==> src/rtl/commit_unit.sv <==
// ============================================================================
// Module   : commit_unit
// Purpose  : In-order retirement stage downstream of the ROB. Retires the ROB
//            head each cycle it is valid and ready, writes the register file,
//            releases map-table entries, performs stores over a req/ack
//            memory handshake, and stops retiring once a halt has retired.
// Ports    : clock/reset           - clock, synchronous active-high reset
//            head_*                - ROB head entry (valid/ready/flags/data)
//            mem_ack               - memory completed the outstanding store
//            commit                - head retires this cycle
//            rf_wr_*               - register-file write port
//            mt_clear_*            - map-table release port
//            mem_req/addr/data     - store request, held until ack
//            halted                - a halt instruction has retired
//            retired_count         - instructions retired since reset
//            store_count           - stores retired since reset
// Revision : 1.0 - initial release
// ============================================================================
`default_nettype none

module commit_unit #(
    parameter int XLEN        = 32,
    parameter int ROB_TAG_LEN = 4,
    parameter int CNT_WIDTH   = 32
) (
    input  logic                   clock,
    input  logic                   reset,
    input  logic                   head_valid,
    input  logic                   head_ready,
    input  logic                   head_wr_mem,
    input  logic                   head_halt,
    input  logic [4:0]             head_dest_reg,
    input  logic [XLEN-1:0]        head_value,
    input  logic [XLEN-1:0]        head_addr,
    input  logic [ROB_TAG_LEN-1:0] head_tag,
    input  logic                   mem_ack,
    output logic                   commit,
    output logic                   rf_wr_en,
    output logic [4:0]             rf_wr_idx,
    output logic [XLEN-1:0]        rf_wr_data,
    output logic                   mt_clear_en,
    output logic [4:0]             mt_clear_reg,
    output logic [ROB_TAG_LEN-1:0] mt_clear_tag,
    output logic                   mem_req,
    output logic [XLEN-1:0]        mem_addr,
    output logic [XLEN-1:0]        mem_data,
    output logic                   halted,
    output logic [CNT_WIDTH-1:0]   retired_count,
    output logic [CNT_WIDTH-1:0]   store_count
);

    typedef enum logic [1:0] {
        IDLE    = 2'd0,
        ST_WAIT = 2'd1,
        HALTED  = 2'd2
    } state_t;

    state_t                 r_state;
    state_t                 w_state_n;
    logic [XLEN-1:0]        r_st_addr;
    logic [XLEN-1:0]        r_st_data;
    logic [CNT_WIDTH-1:0]   r_retired;
    logic [CNT_WIDTH-1:0]   r_stores;

    logic                   w_head_ok;
    logic                   w_latch;       // capture store address/data
    logic                   w_store_done;  // store acked and retiring

    assign w_head_ok = head_valid & head_ready;

    // ------------------------------------------------------------------
    // Next-state and output decode. Everything is forced to 0 while reset
    // is high so an in-flight store request drops in the reset cycle.
    // ------------------------------------------------------------------
    always_comb begin
        w_state_n    = r_state;
        w_latch      = 1'b0;
        w_store_done = 1'b0;
        commit       = 1'b0;
        rf_wr_en     = 1'b0;
        rf_wr_idx    = 5'd0;
        rf_wr_data   = '0;
        mt_clear_en  = 1'b0;
        mt_clear_reg = 5'd0;
        mt_clear_tag = '0;
        mem_req      = 1'b0;
        mem_addr     = '0;
        mem_data     = '0;
        halted       = 1'b0;

        if (!reset) begin
            case (r_state)
                IDLE: begin
                    if (w_head_ok) begin
                        // Halt wins over the store flag: never issued to memory.
                        if (head_halt) begin
                            commit    = 1'b1;
                            w_state_n = HALTED;
                        end else if (head_wr_mem) begin
                            w_latch   = 1'b1;
                            w_state_n = ST_WAIT;
                        end else begin
                            commit       = 1'b1;
                            // x0 is hardwired; neither write it nor release it.
                            rf_wr_en     = (head_dest_reg != 5'd0);
                            rf_wr_idx    = head_dest_reg;
                            rf_wr_data   = head_value;
                            mt_clear_en  = (head_dest_reg != 5'd0);
                            mt_clear_reg = head_dest_reg;
                            mt_clear_tag = head_tag;
                        end
                    end
                end
                ST_WAIT: begin
                    // Head inputs are ignored here; the request comes from
                    // the latches so it stays stable until acknowledged.
                    mem_req  = 1'b1;
                    mem_addr = r_st_addr;
                    mem_data = r_st_data;
                    if (mem_ack) begin
                        commit       = 1'b1;
                        w_store_done = 1'b1;
                        w_state_n    = IDLE;
                    end
                end
                HALTED: begin
                    halted = 1'b1;
                end
                default: begin
                    w_state_n = IDLE;
                end
            endcase
        end
    end

    // ------------------------------------------------------------------
    // State, store latches and retirement counters.
    // ------------------------------------------------------------------
    always_ff @(posedge clock) begin
        if (reset) begin
            r_state   <= IDLE;
            r_st_addr <= '0;
            r_st_data <= '0;
            r_retired <= '0;
            r_stores  <= '0;
        end else begin
            r_state <= w_state_n;
            if (w_latch) begin
                r_st_addr <= head_addr;
                r_st_data <= head_value;
            end
            if (commit) begin
                r_retired <= r_retired + 1'b1;
            end
            if (w_store_done) begin
                r_stores <= r_stores + 1'b1;
            end
        end
    end

    assign retired_count = r_retired;
    assign store_count   = r_stores;

endmodule

`default_nettype wire

==> config.mk <==
export PLATFORM = ihp-sg13g2
export DESIGN_NAME = commit_unit
export DESIGN_NICKNAME = d
export VERILOG_FILES = /design/src/rtl/commit_unit.sv
export SDC_FILE = /design/constraint.sdc
export NUM_CORES = 1
export LEC_CHECK = 0
export ABC_AREA = 1
export BUFFER_PORTS_ARGS = -buffer_cell sg13g2_buf_4
export CELL_PAD_IN_SITES_DETAIL_PLACEMENT = 1
export CELL_PAD_IN_SITES_GLOBAL_PLACEMENT = 1
export CORE_ASPECT_RATIO = 2
export CORE_UTILIZATION = 38
export CTS_CLUSTER_DIAMETER = 40
export DETAILED_ROUTE_END_ITERATION = 16
export PLACE_DENSITY_LB_ADDON = 0.1
export SLEW_MARGIN = 40
export SYNTH_ARGS = -nofsm -noshare
export SYNTH_HDL_FRONTEND = slang
export SYNTH_SLANG_ARGS = --single-unit
==> constraint.sdc <==
create_clock -name clock -period 2.75 [get_ports clock]
set_input_delay 0.825 -clock clock [delete_from_list [all_inputs] [get_ports clock]]
set_output_delay 0.825 -clock clock [all_outputs]
set_load 0.05 [all_outputs]
==> impl_metrics.tcl, run 1 <==
set metrics [dict create \
    status "finished with violations" \
    violations "fanout limit" \
    ys_ff_latch 130 \
    fmax_mhz 385 \
    worstSetupPathType "in -> out" \
    initial_core_util 0.389 \
    nWellTaps 0 \
    synth_area_um2 11600 \
    overflow 0 \
    whs_path_depth 2 \
    post_route_cells_drive_above_1_share 0.288 \
    tightest_slew_ps 250 \
    syn_to_final_growth_pct 55.9 \
    postCtsHoldBufs 0 \
    placed_cells 1190 \
    vias_per_cell 4.88 \
    r2r_start "r_state[0]" \
    cts.sinks 130 \
    cp.arrival_ps 1780 \
    die_x_um 158 \
    htreeDepth 5 \
    slowest_delay_ps 160 \
    finalInstanceArea_um2 18000 \
    num_antenna_cells 0 \
    synth_cells 780 \
    min_period_ps 2600 \
    worstHoldStart "r_st_addr[8]" \
    total_power_w 0.00527 \
    grt_pass1_vias 6751 \
    track_usage 0.0926 \
    metal3_length_um 13800 \
    slew-limit-headroom 0.900 \
    place_hpwl_um 25700 \
    drtIter0Drc 243 \
    grt_pass1_wl_um 47400 \
    core_area_um2 29700 \
    maxCapViolCount 0 \
    cp_max_fo 8 \
    rsz0062_at_grt "no" \
    reg2reg_to "store_count[21]" \
    ys_types 24 \
    ff2ff_path_depth 20 \
    grt_max_degree 17 \
    num_rows 64 \
    ant_nets 0 \
    synth_seq_area_share 0.551 \
    io_pins 259 \
    crit_buf_inv 6 \
    worst_skew_pair.late_latency_ps 370 \
    vias 6051 \
    yosys_warnings 1 \
    worstPathRequired_ps 1930 \
    clockRootBuffer "buf_8" \
    io_buffers 258 \
    ir_drop_v 0.00656 \
    cts_tree "built" \
    start_kind "primary input" \
    p_leak_nw 739 \
    antenna_found_initial 0 \
    path_clk_slew_ps 20 \
    critPathCaptureType "primary output" \
    p_per_area_nw_per_um2 292 \
    min_to "r_st_addr[8]" \
    drc 0 \
    hold_path_class "reg -> reg" \
    cp_slowest_cell "inv_1" \
    rrSetupSlack_ps 580 \
    gp_congestion 0.530 \
    crit_chain "buf_4 -> nor3_2 -> buf_1 -> inv_1 -> buf_4 -> buf_4 -> nor2_1 -> buf_4" \
    cts_buffers 49 \
    setup_viol 0 \
    syn_avg_cell_area_um2 14.8 \
    firstDrtPassIters 4 \
    nets 1321 \
    layout_commonest_cell "buf_4" \
    drv_fanout 1 \
    placed_area_um2 16500 \
    fin_tns_setup_ps 0 \
    dieArea_um2 44600 \
    wl_per_cell_um 25.0 \
    fin_cells 1241 \
    drv_slew 0 \
    post-route-period-util 0.946 \
    crit_top_cell "buf_4" \
    metal2_length_um 17000 \
    crit_family "buffers and inverters" \
    die_h_um 282 \
    wl_um 31000 \
    hold_viol 0 \
    metal4_length_um 106 \
    skew_ps 4.80 \
    cts_buffer_depth 3 \
    final_cell_mix "262 x buf_4, 130 x dfrbpq_1, 130 x tiehi, 127 x nor2_1, 120 x inv_1" \
]
[how the worst max path moves through the flow]
| stage | startpoint | end | slack (ps) | cells past startpoint |
|---|---|---|---|---|
| finish | reset | mem_data[15] | 150 | 8 |
| floorplan | reset | rf_wr_idx[0] | -90 | 8 |
| global placement | reset | store_count[21] | 80 | 20 |
| CTS | head_halt | rf_wr_data[7] | 100 | 8 |
| global route | head_halt | rf_wr_data[27] | 30 | 8 |
| detailed placement | reset | store_count[21] | 8 | 20 |
[cells in the mapped netlist]
cell | n | area, um^2
o21ai_1 | 72 | 653
nor4_1 | 2 | 21.8
nor2b_2 | 6 | 76.2
nor2_2 | 3 | 32.7
tiehi | 1 | 7.26
inv_1 | 118 | 642
nor3_2 | 5 | 81.6
buf_4 | 1 | 14.5
inv_4 | 1 | 10.9
a22oi_1 | 1 | 10.8
nand2_1 | 34 | 247
nor3_1 | 54 | 490
nand4_1 | 10 | 109
nand2b_1 | 2 | 18.1
and2_1 | 4 | 36.3
nand2b_2 | 1 | 14.5
nor2b_1 | 54 | 490
a21oi_1 | 77 | 699
nand2_2 | 8 | 87.1
and4_1 | 2 | 29.0
nand3_1 | 10 | 90.7
dfrbpq_1 | 130 | 6370
buf_1 | 45 | 327
nor2_1 | 139 | 1010
[layout make-up]
| cell class | count | area, um^2 |
|---|---|---|
| Clock buffer | 49 | 1500 |
| Clock inverter | 2 | 10.9 |
| Fill cell | 2063 | 11700 |
| Inverter | 119 | 653 |
| Multi-Input combinational cell | 484 | 4250 |
| Sequential cell | 130 | 6370 |
| Tie cell | 130 | 943 |
| Timing Repair Buffer | 327 | 4300 |
[sequential cells by signal, indices dropped and copies added (netlist names)]
| signal | cells |
|---|---|
| r_state | 2 |
| retired_count | 32 |
| store_count | 32 |
| r_st_addr | 32 |
| r_st_data | 32 |
[through the flow]
| stage | hold WS, ps | worst slack, ps | utilization |
|---|---|---|---|
| finish | 286 | 149 | 0.607 |
| global route | 305 | 27.2 | 0.607 |
| CTS | 292 | 103 | 0.606 |
| detailed placement | 285 | 8.24 | 0.555 |
| global placement | 279 | 81.8 | 0.555 |
| floorplan | 269 | -93.2 | - |
[per-layer routing]
metal   track usage  vias up  part of all wire
Metal5            0        -                 0
Metal4     0.000194        0            0.0034
Metal3        0.144       30              0.45
Metal2        0.234     2640              0.55
Metal1            -     3381                 -
[cell families after synthesis]
kind of cell    Yosys count  share of synthesized area
flops                   130                      0.551
other cells               1                   0.000628
buf+inv                 165                     0.0860
simple gates            334                      0.245
compound gates          150                      0.118
[power breakdown]
group	switching (W)	internal [W]	total (W)
clock network	0.000691	0.00172	0.00241
registers	0.00000581	0.00260	0.00260
logic	0.000139	0.000111	0.000250
total	0.000836	0.00443	0.00527
[worst register-to-register path, stage by stage, from the launching register on]
cell,delay [ps]
dfrbpq_1,210
inv_1,80
nor3_2,120
nand2_2,100
nor2_2,130
nand2_2,90
nor2b_2,100
nand2_2,70
nor2b_2,90
nand2_2,70
nor2b_2,80
nand2_2,70
nor2b_2,110
nand2_2,90
nor2b_2,90
nand2b_2,90
nor2_2,110
nand3_1,120
nor2_1,110
nor2_1,50
nor2_1,50
[repair_timing]
item                       in CTS  in global routing
gates resized for setup         0                  1
setup endpoints to repair       0                 21
setup buffers                   0                  0
hold endpoints to repair        0                  0
Power figures use the tool's default switching activity.
==> run 2, diff against run 1 <==
CORE_UTILIZATION = 39   (was 38)
CTS_BUF_LIST = sg13g2_buf_8   (was default)
==> run 2 against run 1 <==
  * Global-route usage increased by 0.24 points
  * Die area decreased by 2.1%
  * Largest power group unchanged
  * Critical path type unchanged
  * The run still ends with fanout limit unresolved
  * Setup slack got worse by 27 ps
  * Clock-buffer cell count unchanged
==> impl_metrics.tcl, run 2 (synthesis gave the netlist of run 1 again) <==
set metrics [dict create \
    status "finished with violations" \
    violations "fanout limit" \
    top_layer "Metal4" \
    cts_buffers 49 \
    post-route-period-util 0.955 \
    min_period_ps 2630 \
    worst_skew_pair.late_latency_ps 300 \
    syn_to_final_growth_pct 52.6 \
    nets 1316 \
    ff2ff_path_depth 20 \
    reg2reg_to "store_count[21]" \
    whs_path_depth 2 \
    ir_drop_v 0.00569 \
    post_route_cells_drive_above_1_share 0.286 \
    die_h_um 279 \
    critPathCaptureType "primary output" \
    worstPathRequired_ps 1930 \
    path_clk_slew_ps 20 \
    metal2_length_um 16600 \
    tightest_slew_ps 227 \
    p_per_area_nw_per_um2 270 \
    io_pins 259 \
    cts_buffer_depth 3 \
    drv_fanout 1 \
    gp_congestion 0.564 \
    layout_commonest_cell "buf_4" \
    clockRootBuffer "buf_8" \
    cp_max_fo 8 \
    drc 0 \
    p_leak_nw 740 \
    postCtsResizedCells 0 \
    num_antenna_cells 0 \
    grt_max_degree 17 \
    place_hpwl_um 25300 \
    min_to "r_st_addr[19]" \
    vias 6053 \
    initial_core_util 0.394 \
    final_core_util 0.601 \
    start_kind "primary input" \
    slowest_delay_ps 170 \
    drv_slew 0 \
    maxCapViolCount 0 \
    setup_viol 0 \
    track_usage 0.0950 \
    ant_nets 0 \
    worstHoldStart "r_st_addr[19]" \
    firstDrtPassIters 4 \
    rsz0062_at_grt "no" \
    cp_slowest_cell "buf_4" \
    num_rows 64 \
    overflow 0 \
    metal3_length_um 13500 \
    core_area_um2 29400 \
    crit_chain "buf_4 -> nor3_1 -> nand2b_1 -> nand2b_1 -> buf_8 -> buf_1 -> a21oi_1 -> buf_4" \
    worstSetupPathType "in -> out" \
    rrSetupSlack_ps 650 \
    final_cell_mix "261 x buf_4, 130 x dfrbpq_1, 130 x tiehi, 127 x nor2_1, 120 x inv_1" \
    grt_pass1_wl_um 46500 \
    nWellTaps 0 \
    wl_um 30400 \
    total_power_w 0.00477 \
    fmax_mhz 381 \
    metal4_length_um 243 \
    r2r_start "r_state[0]" \
    grt_pass1_vias 6556 \
    vias_per_cell 4.90 \
    postCtsHoldBufs 0 \
    antenna_found_initial 0 \
    cts.sinks 130 \
    htreeDepth 5 \
    slew-limit-headroom 0.909 \
    cts_tree "built" \
    hold_slack_ps 288 \
    die_x_um 157 \
    cp.arrival_ps 1800 \
    hold_viol 0 \
    drtIter0Drc 221 \
    cts_setup_buffers 0 \
    hold_path_class "reg -> reg" \
    io_buffers 258 \
    skew_ps 4.98 \
    wl_per_cell_um 24.6 \
    dieArea_um2 43700 \
]
==> run 2: cell types whose count changed in the layout (fill, tap and decap cells not counted), sizes merged <==
| cell | previous run | this run |
|---|---|---|
| buf | 376 | 371 |
==> run 2: worst max-delay path by stage <==
stage,start,end
2_1_floorplan,reset,rf_wr_idx[0]
3_3_place_gp,head_halt,rf_wr_en
3_5_place_dp,reset,retired_count[29]
4_1_cts,reset,mem_addr[24]
5_1_grt,reset,mem_addr[24]
6_report,head_halt,rf_wr_en
==> run 2: routing by layer <==
metal / global-route usage / up-vias
Metal1: - / 3387
Metal2: 0.242 / 2623
Metal3: 0.147 / 43
Metal4: 0 / 0
Metal5: 0 / -
==> run 2: report_power, final <==
part / total [W] / internal (W) / switching (W)
logic: 0.000245 / 0.000109 / 0.000136
registers: 0.00260 / 0.00260 / 0.00000601
clock network: 0.00193 / 0.00130 / 0.000623
total: 0.00477 / 0.00401 / 0.000765
==> run 2: stage by stage <==
| stage | TNS, ps | setup WS, ps | std cells | instance area [um^2] |
|---|---|---|---|---|
| 2_1_floorplan | -3860 | -93.2 | 909 | 12500 |
| 3_3_place_gp | 0 | 139 | 1185 | 16500 |
| 3_5_place_dp | 0 | 42.2 | 1185 | 16500 |
| 4_1_cts | 0 | 95.3 | 1236 | 17600 |
| 5_1_grt | 0 | 9.36 | 1236 | 17600 |
| 6_report | 0 | 123 | 1236 | 17600 |
==> run 2: critical path, delay by kind of cell <==
family	cells	cell delay [ps]
buf+inv	4	470
simple gates	3	370
compound gates	1	130
==> run 2: layout make-up <==
class / instances / area, um^2
inverters: 119 / 653
tie cells: 130 / 943
clock buffers: 49 / 1160
multi-input cells: 484 / 4240
repair buffers: 322 / 4270
clock inverters: 2 / 10.9
fillers: 2041 / 11700
flip-flops and latches: 130 / 6370
==> run 3, diff against run 2 <==
ABC_AREA = default   (was 1)
CORE_UTILIZATION = 44   (was 39)
clock period = 3.1 ns   (was 2.75 ns; I/O delays follow)
==> run 3 against run 2 <==
  * The flow still finishes with violations (fanout limit)
  * Clock skew up 1.1 ps
  * Worst hold slack better by 6.0 ps
  * Utilization is 5.9 points higher
  * Largest cell class unchanged
  * Highest routed layer is now Metal5
==> impl_metrics.tcl, run 3 <==
set metrics [dict create \
    metal2_usage 0.260 \
    grt_use_metal3 0.160 \
    synth_cells 783 \
    cts_buffers 49 \
    cts_tree "built" \
    post_route_cells_drive_above_1_share 0.272 \
    maxCapViolCount 0 \
    switchingPower_w 0.000647 \
    core_area_um2 27900 \
    busiest_layer "Metal2" \
    ant_nets 0 \
    grt_pass1_vias 6805 \
    pwr-share-clk 0.410 \
    critPathCaptureType "primary output" \
    min_period_ps 2970 \
    drtIter0Drc 235 \
    wl_um 32200 \
    final_core_util 0.659 \
    hold_slack_ps 294 \
    gp_congestion 0.566 \
    wl_per_cell_um 26.1 \
    die_x_um 154 \
    ff2ff_path_depth 6 \
    fin_tns_setup_ps 0 \
    violations "fanout limit" \
    io_pins 259 \
    worstSetupPathType "in -> out" \
    fin_cells 1233 \
    hold_path_class "reg -> reg" \
    dieArea_um2 42200 \
    yosys_warnings 1 \
    grt_pass1_wl_um 49300 \
    cts_setup_buffers 0 \
    yosysTopAreaCell "dfrbpq_1" \
    synth_area_um2 12500 \
    comb_power_share 0.039 \
    vias 6331 \
    status "finished with violations" \
    cts_buffer_depth 3 \
    num_antenna_cells 0 \
    placed_cells 1182 \
    drv_slew 0 \
    cts.sinks 130 \
    rrSetupSlack_ps 1420 \
    nWellTaps 0 \
    synth.area.top_cells "dfrbpq_1 51%, and2_1 8.8%, nand2_1 8.3%, a21oi_1 5.6%, nor2_1 3.1%" \
    die_h_um 274 \
    track_usage 0.102 \
    grt_max_degree 17 \
    worst_skew_pair.late_latency_ps 300 \
    start_kind "primary input" \
    synth_most_common_cell "nand2_1" \
    rsz0062_at_grt "no" \
    layout_commonest_cell "buf_4" \
    post-route-period-util 0.959 \
    io_buffers 258 \
    nets 1313 \
    r2r_start "store_count[2]" \
    synthTopCellsByCount "144 x nand2_1, 130 x dfrbpq_1, 121 x and2_1" \
    critPathLaunch "head_ready" \
    worstPathRequired_ps 2170 \
    firstDrtPassIters 4 \
    cp.arrival_ps 2040 \
    vias_per_cell 5.13 \
    num_rows 62 \
    postCtsHoldBufs 0 \
    hold_viol 0 \
    yosys_most_used_dff "dfrbpq_1" \
    ys_types 32 \
    p_per_area_nw_per_um2 226 \
    ir_drop_v 0.00332 \
    p_sw_frac 0.155 \
    syn_avg_cell_area_um2 16.0 \
    fmax_mhz 336 \
    synth_seq_area_share 0.508 \
    syn_to_final_growth_pct 46.8 \
    path_clk_slew_ps 20 \
    initial_core_util 0.449 \
    seqPwrFrac 0.551 \
    p_leak_nw 599 \
    worstSetupEndpoint "rf_wr_data[5]" \
    ys_ff_latch 130 \
    synth_top_cell_area_share 0.508 \
    antenna_found_initial 0 \
    drc 0 \
    drv_fanout 1 \
    clockRootBuffer "buf_8" \
    final_cell_mix "259 x buf_4, 144 x nand2_1, 130 x dfrbpq_1, 130 x tiehi, 121 x and2_1" \
    overflow 0 \
    htreeDepth 5 \
    skew_ps 6.10 \
    place_hpwl_um 26100 \
    slew-limit-headroom 0.827 \
    tightest_slew_ps 433 \
    p_int_w 0.00352 \
    cp_max_fo 8 \
    metal4_usage 0 \
    reg2reg_to "store_count[30]" \
    setup_viol 0 \
]
[run 3: cell count changes after synthesis, moves of 26 or more]
cell     before  now
and2_1        4  121
inv_1       118   12
nand2_1      34  144
nor2_1      139   53
nor2b_1      54   15
nor3_1       54    5
o21ai_1      72   12
xor2_1        0   26
[run 3: kinds of logic (layout without fill, tap and decap cells)]
family / after synthesis / after routing / synth area share
XOR/XNOR: 36 / 36 / 0.0417
multiplexers: 15 / 15 / 0.0217
AND/OR/NAND/NOR: 430 / 430 / 0.304
AO/OA/AOI/OAI: 96 / 96 / 0.0718
flip-flops: 130 / 130 / 0.508
other: 1 / 130 / 0.000579
buffers and inverters: 75 / 396 / 0.0514
[run 3: what timing repair did]
item / 4_1_cts / 5_1_grt
setup endpoints to repair: 0 / 23
resized for setup: 0 / 1
endpoints found under the hold margin: 0 / 0
[run 3: routing by layer]
metal | vias up | wire length (um)
Metal1 | 3466 | -
Metal3 | 62 | 14500
Metal4 | 2 | 267
Metal2 | 2801 | 17400
Metal5 | - | 7
[run 3: layout make-up]
cell class | instances | area, um^2
inverters | 12 | 65.3
clock buffers | 49 | 1160
repair buffers | 333 | 4340
tie cells | 130 | 943
multi-input cells | 577 | 5520
fillers | 1873 | 9500
flip-flops and latches | 130 | 6370
clock inverters | 2 | 10.9
[run 3: worst min-delay path by stage]
stage | start | endpoint | depth (start not counted)
detailed placement | r_st_data[14] | r_st_data[14] | 2
finish | r_st_addr[3] | r_st_addr[3] | 2
CTS | r_st_data[14] | r_st_data[14] | 2
global placement | r_st_addr[23] | r_st_addr[23] | 2
global route | r_st_data[14] | r_st_data[14] | 2
floorplan | r_st_addr[0] | r_st_addr[0] | 2
[run 3: power by group through the flow]
| stage | Clock, W | Combinational [W] | Sequential (W) |
|---|---|---|---|
| 2_1_floorplan | 0 | 0.0000697 | 0.00231 |
| 3_3_place_gp | 0 | 0.000156 | 0.00231 |
| 3_5_place_dp | 0 | 0.000158 | 0.00231 |
| 4_1_cts | 0.00173 | 0.000160 | 0.00229 |
| 5_1_grt | 0.00182 | 0.000178 | 0.00229 |
| 6_report | 0.00171 | 0.000162 | 0.00229 |
[run 3: worst max-delay path: stages]
cell and delay [ps]:
buf_4 70, and2_1 140, nand2_1 140, nor3_2 150, buf_1 170, buf_1 190
and2_1 130, buf_4 130
[run 3: through the flow]
stage          cell area [um^2]  setup WS, ps  total power [W]
2_1_floorplan             13500           151          0.00238
3_3_place_gp              17200          68.0          0.00247
3_5_place_dp              17200          40.6          0.00247
4_1_cts                   18400          42.7          0.00418
5_1_grt                   18400          15.2          0.00429
6_report                  18400           126          0.00416
